<file path="src/rtl/aes_xts_sector_driver.sv">
// aes_xts_sector_driver: sequences key load, tweak/block-number programming and
// one sector of 128-bit blocks through the AES-XTS block engine, returning
// results upstream over valid/ready. Optional macro AES_XTS_DRV_TIMEOUT_EN adds a
// watchdog on keys-ready and engine-busy waits that raises a sticky outError.
//
// state       | meaning
// ------------+--------------------------------------------------------------
// S_IDLE      | no keys loaded; only a key load is accepted
// S_KEY_WR    | key write strobe to engine
// S_KEY_WAIT  | waiting for engine keys-ready
// S_READY     | keys loaded; accepts key reload or sector start
// S_TWEAK_WR  | tweak (sector number) write strobe
// S_BLK_WAIT  | offering outBlkReady for the next upstream block
// S_NR_WR     | block-number write strobe
// S_DATA_WR   | data write strobe, latency counter loaded
// S_DATA_WAIT | minimum latency countdown, then wait for engine not busy
// S_RES_HOLD  | result held until downstream accepts it
module aes_xts_sector_driver #(
    parameter int unsigned BLOCKS_PER_SECTOR = 32,
    parameter int unsigned MIN_LATENCY       = 5,
    parameter int unsigned KEY_TIMEOUT       = 64
) (
    input  logic         inClk,
    input  logic         inRst,
    input  logic         inAesMode,
    input  logic         inKeyLoad,
    input  logic [511:0] inKeyData,
    input  logic         inSectorStart,
    input  logic [127:0] inSectorNr,
    input  logic         inBlkValid,
    input  logic [127:0] inBlkData,
    output logic         outBlkReady,
    output logic         outResValid,
    output logic [127:0] outResData,
    input  logic         inResReady,
    output logic         outSectorDone,
    output logic         outIdle,
    output logic         outEngAesMode,
    output logic         outEngKeyWr,
    output logic         outEngDataWr,
    output logic         outEngTweakValueWr,
    output logic         outEngBlockNrWr,
    output logic [511:0] outEngKeyData,
    output logic [127:0] outEngDataData,
    output logic [127:0] outEngTweakValueData,
    output logic [127:0] outEngBlockNrData,
    input  logic [127:0] inEngData,
    input  logic         inEngKeysReady,
    input  logic         inEngBusy,
    output logic         outError
);

    localparam int unsigned      LAT_W    = $clog2(MIN_LATENCY + 1);
    localparam logic [LAT_W-1:0] LAT_LOAD = LAT_W'(MIN_LATENCY);
    localparam logic [7:0]       LAST_BLK = 8'(BLOCKS_PER_SECTOR - 1);

    typedef enum logic [3:0] {
        S_IDLE, S_KEY_WR, S_KEY_WAIT, S_READY, S_TWEAK_WR,
        S_BLK_WAIT, S_NR_WR, S_DATA_WR, S_DATA_WAIT, S_RES_HOLD
    } state_t;

    state_t             state_q;
    logic               keys_loaded_q;
    logic [7:0]         blk_cnt_q;
    logic [7:0]         blk_cnt_d;
    logic [LAT_W-1:0]   lat_cnt_q;
    logic [LAT_W-1:0]   lat_cnt_d;
    logic               mode_q;
    logic               key_wr_q;
    logic               tweak_wr_q;
    logic               nr_wr_q;
    logic               data_wr_q;
    logic [511:0]       key_data_q;
    logic [127:0]       data_data_q;
    logic [127:0]       tweak_data_q;
    logic               blk_rdy_q;
    logic               res_valid_q;
    logic [127:0]       res_data_q;
    logic               done_q;
    logic               wd_fire;

    assign blk_cnt_d = blk_cnt_q + 8'd1;
    assign lat_cnt_d = lat_cnt_q - LAT_W'(1);

`ifdef AES_XTS_DRV_TIMEOUT_EN
    localparam int unsigned     WD_W     = $clog2(KEY_TIMEOUT + 1);
    localparam logic [WD_W-1:0] WD_LIMIT = WD_W'(KEY_TIMEOUT - 1);

    logic [WD_W-1:0] wdog_q;
    logic            error_q;
    logic            waiting;

    // Only open-ended waits on the engine are watched; the fixed latency countdown is not.
    assign waiting = ((state_q == S_KEY_WAIT) && !inEngKeysReady) ||
                     ((state_q == S_DATA_WAIT) && (lat_cnt_q == '0) && inEngBusy);
    assign wd_fire = waiting && (wdog_q == WD_LIMIT);
    assign outError = error_q;

    // Watchdog counter and sticky error flag.
    always_ff @(posedge inClk) begin
        if (inRst) begin
            wdog_q  <= '0;
            error_q <= 1'b0;
        end else begin
            wdog_q  <= waiting ? wdog_q + WD_W'(1) : '0;
            error_q <= error_q | wd_fire;
        end
    end
`else
    logic unused_key_timeout;

    assign unused_key_timeout = (KEY_TIMEOUT == 0);
    assign wd_fire  = 1'b0;
    assign outError = 1'b0;
`endif

    // Main sequencer: all engine strobes and upstream/downstream handshakes are registered here.
    always_ff @(posedge inClk) begin
        if (inRst) begin
            state_q       <= S_IDLE;
            keys_loaded_q <= 1'b0;
            blk_cnt_q     <= '0;
            lat_cnt_q     <= '0;
            mode_q        <= 1'b0;
            key_wr_q      <= 1'b0;
            tweak_wr_q    <= 1'b0;
            nr_wr_q       <= 1'b0;
            data_wr_q     <= 1'b0;
            key_data_q    <= '0;
            data_data_q   <= '0;
            tweak_data_q  <= '0;
            blk_rdy_q     <= 1'b0;
            res_valid_q   <= 1'b0;
            res_data_q    <= '0;
            done_q        <= 1'b0;
        end else begin
            key_wr_q   <= 1'b0;
            tweak_wr_q <= 1'b0;
            nr_wr_q    <= 1'b0;
            data_wr_q  <= 1'b0;
            done_q     <= 1'b0;
            case (state_q)
                S_IDLE, S_READY: begin
                    if (inKeyLoad) begin
                        key_data_q <= inKeyData;
                        key_wr_q   <= 1'b1;
                        state_q    <= S_KEY_WR;
                    end else if (inSectorStart && keys_loaded_q) begin
                        mode_q       <= inAesMode;
                        tweak_data_q <= inSectorNr;
                        blk_cnt_q    <= '0;
                        tweak_wr_q   <= 1'b1;
                        state_q      <= S_TWEAK_WR;
                    end
                end
                S_KEY_WR: state_q <= S_KEY_WAIT;
                S_KEY_WAIT: begin
                    if (inEngKeysReady) begin
                        keys_loaded_q <= 1'b1;
                        state_q       <= S_READY;
                    end else if (wd_fire) begin
                        keys_loaded_q <= 1'b0;
                        state_q       <= S_IDLE;
                    end
                end
                S_TWEAK_WR: begin
                    blk_rdy_q <= 1'b1;
                    state_q   <= S_BLK_WAIT;
                end
                S_BLK_WAIT: begin
                    if (inBlkValid) begin
                        blk_rdy_q   <= 1'b0;
                        data_data_q <= inBlkData;
                        nr_wr_q     <= 1'b1;
                        state_q     <= S_NR_WR;
                    end
                end
                S_NR_WR: begin
                    data_wr_q <= 1'b1;
                    state_q   <= S_DATA_WR;
                end
                S_DATA_WR: begin
                    lat_cnt_q <= LAT_LOAD;
                    state_q   <= S_DATA_WAIT;
                end
                S_DATA_WAIT: begin
                    if (lat_cnt_q != '0) begin
                        lat_cnt_q <= lat_cnt_d;
                    end else if (!inEngBusy) begin
                        res_data_q  <= inEngData;
                        res_valid_q <= 1'b1;
                        state_q     <= S_RES_HOLD;
                    end else if (wd_fire) begin
                        keys_loaded_q <= 1'b0;
                        res_valid_q   <= 1'b0;
                        state_q       <= S_IDLE;
                    end
                end
                S_RES_HOLD: begin
                    if (inResReady) begin
                        res_valid_q <= 1'b0;
                        if (blk_cnt_q == LAST_BLK) begin
                            done_q  <= 1'b1;
                            state_q <= S_READY;
                        end else begin
                            blk_cnt_q <= blk_cnt_d;
                            blk_rdy_q <= 1'b1;
                            state_q   <= S_BLK_WAIT;
                        end
                    end
                end
                default: state_q <= S_IDLE;
            endcase
        end
    end

    assign outIdle              = (state_q == S_IDLE) || (state_q == S_READY);
    assign outBlkReady          = blk_rdy_q;
    assign outResValid          = res_valid_q;
    assign outResData           = res_data_q;
    assign outSectorDone        = done_q;
    assign outEngAesMode        = mode_q;
    assign outEngKeyWr          = key_wr_q;
    assign outEngTweakValueWr   = tweak_wr_q;
    assign outEngBlockNrWr      = nr_wr_q;
    assign outEngDataWr         = data_wr_q;
    assign outEngKeyData        = key_data_q;
    assign outEngDataData       = data_data_q;
    assign outEngTweakValueData = tweak_data_q;
    assign outEngBlockNrData    = {120'd0, blk_cnt_q};

endmodule
</file>
<file path="config.mk">
export PLATFORM = ihp-sg13g2
export DESIGN_NAME = aes_xts_sector_driver
export DESIGN_NICKNAME = d
export VERILOG_FILES = /design/src/rtl/aes_xts_sector_driver.sv
export SDC_FILE = /design/constraint.sdc
export NUM_CORES = 2
export LEC_CHECK = 0
export BUFFER_PORTS_ARGS = -buffer_cell sg13g2_buf_2
export CAP_MARGIN = 40
export CORE_AREA = 20 20 636 639
export CTS_BUF_LIST = sg13g2_buf_4 sg13g2_buf_8 sg13g2_buf_16
export DETAILED_ROUTE_END_ITERATION = 10
export DIE_AREA = 0 0 656 659
export HOLD_SLACK_MARGIN = 0.03
export PLACE_DENSITY = 0.42
export SLEW_MARGIN = 15
export SYNTH_ARGS = -nofsm -noshare
export SYNTH_HDL_FRONTEND = slang
export SYNTH_SLANG_ARGS = --single-unit
</file>
<file path="constraint.sdc">
create_clock -name inClk -period 1.1 [get_ports inClk]
set_input_delay 0.11 -clock inClk [delete_from_list [all_inputs] [get_ports inClk]]
set_output_delay 0.11 -clock inClk [all_outputs]
set_load 0.01 [all_outputs]
</file>
==> results.sh <==
export IMPL_cts_clk_slew_worst_paths_ns=0.03
export IMPL_power_leakage_nw=16400
export IMPL_layout_nets=9445
export IMPL_numCtsBuffers=165
export IMPL_netlist_top_cells_count="nand2_1 (1336), dfrbpq_1 (920), a21oi_2 (470), nand2_2 (470), a21oi_1 (439)"
export IMPL_crit_chain="buf_2 > buf_8 > nor4_2 > and2_2 > buf_16 > buf_2 > buf_2 > buf_8 > buf_1 > nand2_2 > a21oi_2"
export IMPL_num_rows=163
export IMPL_viasPerCell=5.14
export IMPL_nFillCells=23900
export IMPL_synth_seq_area_share_pct=57.2
export IMPL_yosys_area_top_type="dfrbpq_1"
export IMPL_skew_ns=0.0154
export IMPL_internal_power_mw=95.6
export IMPL_busiest_layer="Metal2"
export IMPL_grt_first_pass_wirelength_um=470000
export IMPL_grt_max_degree=17
export IMPL_grt_use_total_pct=10.3
export IMPL_slowest_delay_ns=0.20
export IMPL_taps=0
export IMPL_final_area_um2=138000
export IMPL_metal4_usage_pct=0.384
export IMPL_vias=44000
export IMPL_critPathLaunchType="flop"
export IMPL_p_total_mw=127
export IMPL_final_max_slew_viol_count=0
export IMPL_start_util_pct=20.7
export IMPL_p_per_area_nw_per_um2=921
export IMPL_yosysMostFrequentCell="nand2_1"
export IMPL_pwr_share_seq_pct=42.7
export IMPL_cp_buffers_inverters=7
export IMPL_io_pins=1939
export IMPL_synth_seq_cells=920
export IMPL_routed_wl_um=362000
export IMPL_relSlewSlack_pct=89.7
export IMPL_root_buffer="buf_16"
export IMPL_fp_dieH_um=659
export IMPL_io_buffers=1817
export IMPL_crit_path_top_delay_cell="and2_2"
export IMPL_synth_area_um2=78700
export IMPL_first_pass_iters=5
export IMPL_finalHoldViolations=0
export IMPL_die_w_um=656
export IMPL_tightest_slew_ns=0.258
export IMPL_grt_pass1_vias=46100
export IMPL_drv_fanout=1
export IMPL_avgRoutedWirePerCell_um=42.3
export IMPL_fin_tns_setup_ns=-148.84
export IMPL_drive_above_1_share_pct=45.9
export IMPL_synth_area_per_cell_um2=18.8
export IMPL_path_delay_family="buffers and inverters"
export IMPL_cp_depth=11
export IMPL_setup_ws_ns=-0.264
export IMPL_status="finished, violations left"
export IMPL_synth_cells=4195
export IMPL_holdWs_ns=0.223
export IMPL_synth_area_leaders="dfrbpq_1 (57%), nand2_1 (12%), a21oi_2 (8.7%), nand2_2 (6.5%), a21oi_1 (5.1%)"
export IMPL_worstSetupEndpointType="flop"
export IMPL_gp_congestion=0.683
export IMPL_clkLatencyLatePin_ns=0.44
export IMPL_max_cap_violations=0
export IMPL_gr_usage_metal3_pct=17.0
export IMPL_yosys_area_top_type_share_pct=57.2
export IMPL_p_sw_mw=31.5
export IMPL_cp_arrival_ns=1.67
export IMPL_grt_overflow=0
export IMPL_min_path_type="in2reg"
export IMPL_rsz0062_at_grt="true"
export IMPL_cpMostUsedCell="buf_2"
export IMPL_clock_sinks=920
export IMPL_required_ns=1.41
export IMPL_drtAntennaViolNets=0
export IMPL_peakVddDrop_mv=41.6
export IMPL_critical_path_max_fanout=8
export IMPL_p_comb_share_pct=29.2
export IMPL_clock_power_share_pct=28.1
export IMPL_sw_frac_of_total_pct=24.8
export IMPL_cts_buffer_depth=4
export IMPL_tritoncts="built"
export IMPL_place_area_um2=105000
export IMPL_reg2reg_depth=11
export IMPL_use_metal2_pct=24.4
export IMPL_timing_final_crit_share_pct=124
export IMPL_synthDistinctLibCells=37
export IMPL_critPathKind="reg2reg"
export IMPL_die_area_um2=432000
export IMPL_core_um2=379000
export IMPL_h_tree_depth=5
export IMPL_setup_violations_final=913
export IMPL_violations="fanout limit, setup timing"
export IMPL_route_detailed_drc=0
export IMPL_synth_ff_type="dfrbpq_1"
export IMPL_final_util_pct=36.4
export IMPL_dr_first_iter_drc_count=2365
export IMPL_hpwlAfterDp_um=307000
export IMPL_min_period_ns=1.36
export IMPL_whs_path_depth=4
export IMPL_antenna_found_initial=26
export IMPL_yosys_warnings=1
export IMPL_fmax_mhz=733
export IMPL_syn_to_final_growth_pct=75.2
[final timing paths]
path	slack, ns	start	endpoint
worst min-delay path	0.22	inBlkData[42]	outEngDataData[42]
worst max register to register	-0.26	state_q[0]	outResData[51]
worst min register to register	0.29	outEngKeyData[248]	outEngKeyData[248]
worst max-delay path	-0.26	state_q[0]	outResData[51]
[cells by family after synthesis]
family          synth area share, %
other cells                  0.0184
buf+inv                        8.83
xor+xnor                     0.0738
mux                          0.0922
flops                          57.2
simple gates                   19.8
compound gates                 13.9
[worst reg2reg max path, stage by stage, from the launching register on]
cell and delay [ns]:
dfrbpq_2 0.19, buf_2 0.09, buf_8 0.07, nor4_2 0.14, and2_2 0.20, buf_16 0.11, buf_2 0.07, buf_2 0.08
buf_8 0.09, buf_1 0.08, nand2_2 0.06, a21oi_2 0.06
[area by class of cell]
| type | count | area (um2) | share of cell area (%) |
|---|---|---|---|
| timing repair buffer | 3588 | 48800 | 35.4 |
| multi-input combinational | 2817 | 28400 | 20.6 |
| tie | 1041 | 7560 | 5.48 |
| antenna | 4 | 21.8 | 0.0158 |
| inverter | 7 | 39.9 | 0.0289 |
| clock buffer | 178 | 8070 | 5.85 |
| clock inverter | 3 | 16.3 | 0.0118 |
| sequential | 920 | 45100 | 32.7 |
[metal layers]
layer | share of wire (%) | routed length, um
Metal4 | 2.9 | 10500
Metal3 | 45 | 164000
Metal5 | 0.12 | 428
Metal2 | 52 | 188000
[state kept, by name, indices dropped and copies added (netlist names)]
signal / count
blk_cnt_q: 8
keys_loaded_q: 1
lat_cnt_q: 3
outBlkReady: 1
outEngAesMode: 1
outEngBlockNrWr: 1
outEngDataData: 128
outEngDataWr: 1
outEngKeyData: 512
outEngKeyWr: 1
outEngTweakValueData: 128
outEngTweakValueWr: 1
outResData: 128
outResValid: 1
outSectorDone: 1
state_q: 4
[repair_timing]
| action | in CTS | in global routing |
|---|---|---|
| hold endpoints to repair | 914 | 26 |
| cloned | 0 | 0 |
| hold buffers | 963 | 26 |
| endpoints found under the setup margin | 1011 | 1159 |
| resized for setup | 509 | 442 |
| setup buffers | 56 | 57 |
| pin swaps | 197 | 69 |
[power by group through the flow]
stage	Combinational, mW	Sequential [mW]	Clock, mW
CTS	34.8	54.2	36.2
floorplan	13.7	54.9	0
finish	37.1	54.2	35.8
detailed placement	25.9	54.6	0
global route	39.3	54.6	37.5
global placement	25.9	54.5	0
[per-stage QoR]
stage               worst slack (ns)  instances
floorplan                    -0.0397       5234
global placement              -0.415       7282
detailed placement            -0.631       7287
CTS                           -0.264       8485
global route                  -0.406       8556
finish                        -0.264       8558
[cell usage in the layout (no fill, tap or decap), drive strengths merged, types with 7 or more instances in the layout]
cell / Yosys / routed
buf: 449 / 2777
nand2: 1806 / 1806
dlygate4sd3: 0 / 989
tiehi: 1 / 920
dfrbpq: 920 / 920
a21oi: 909 / 909
tielo: 1 / 121
nor2: 20 / 20
nand3: 10 / 10
o21ai: 10 / 10
inv: 7 / 10
nor2b: 9 / 9
nand2b: 7 / 7
nor3: 7 / 7
nor4: 7 / 7
No activity file was read; power rests on OpenSTA's default activity.
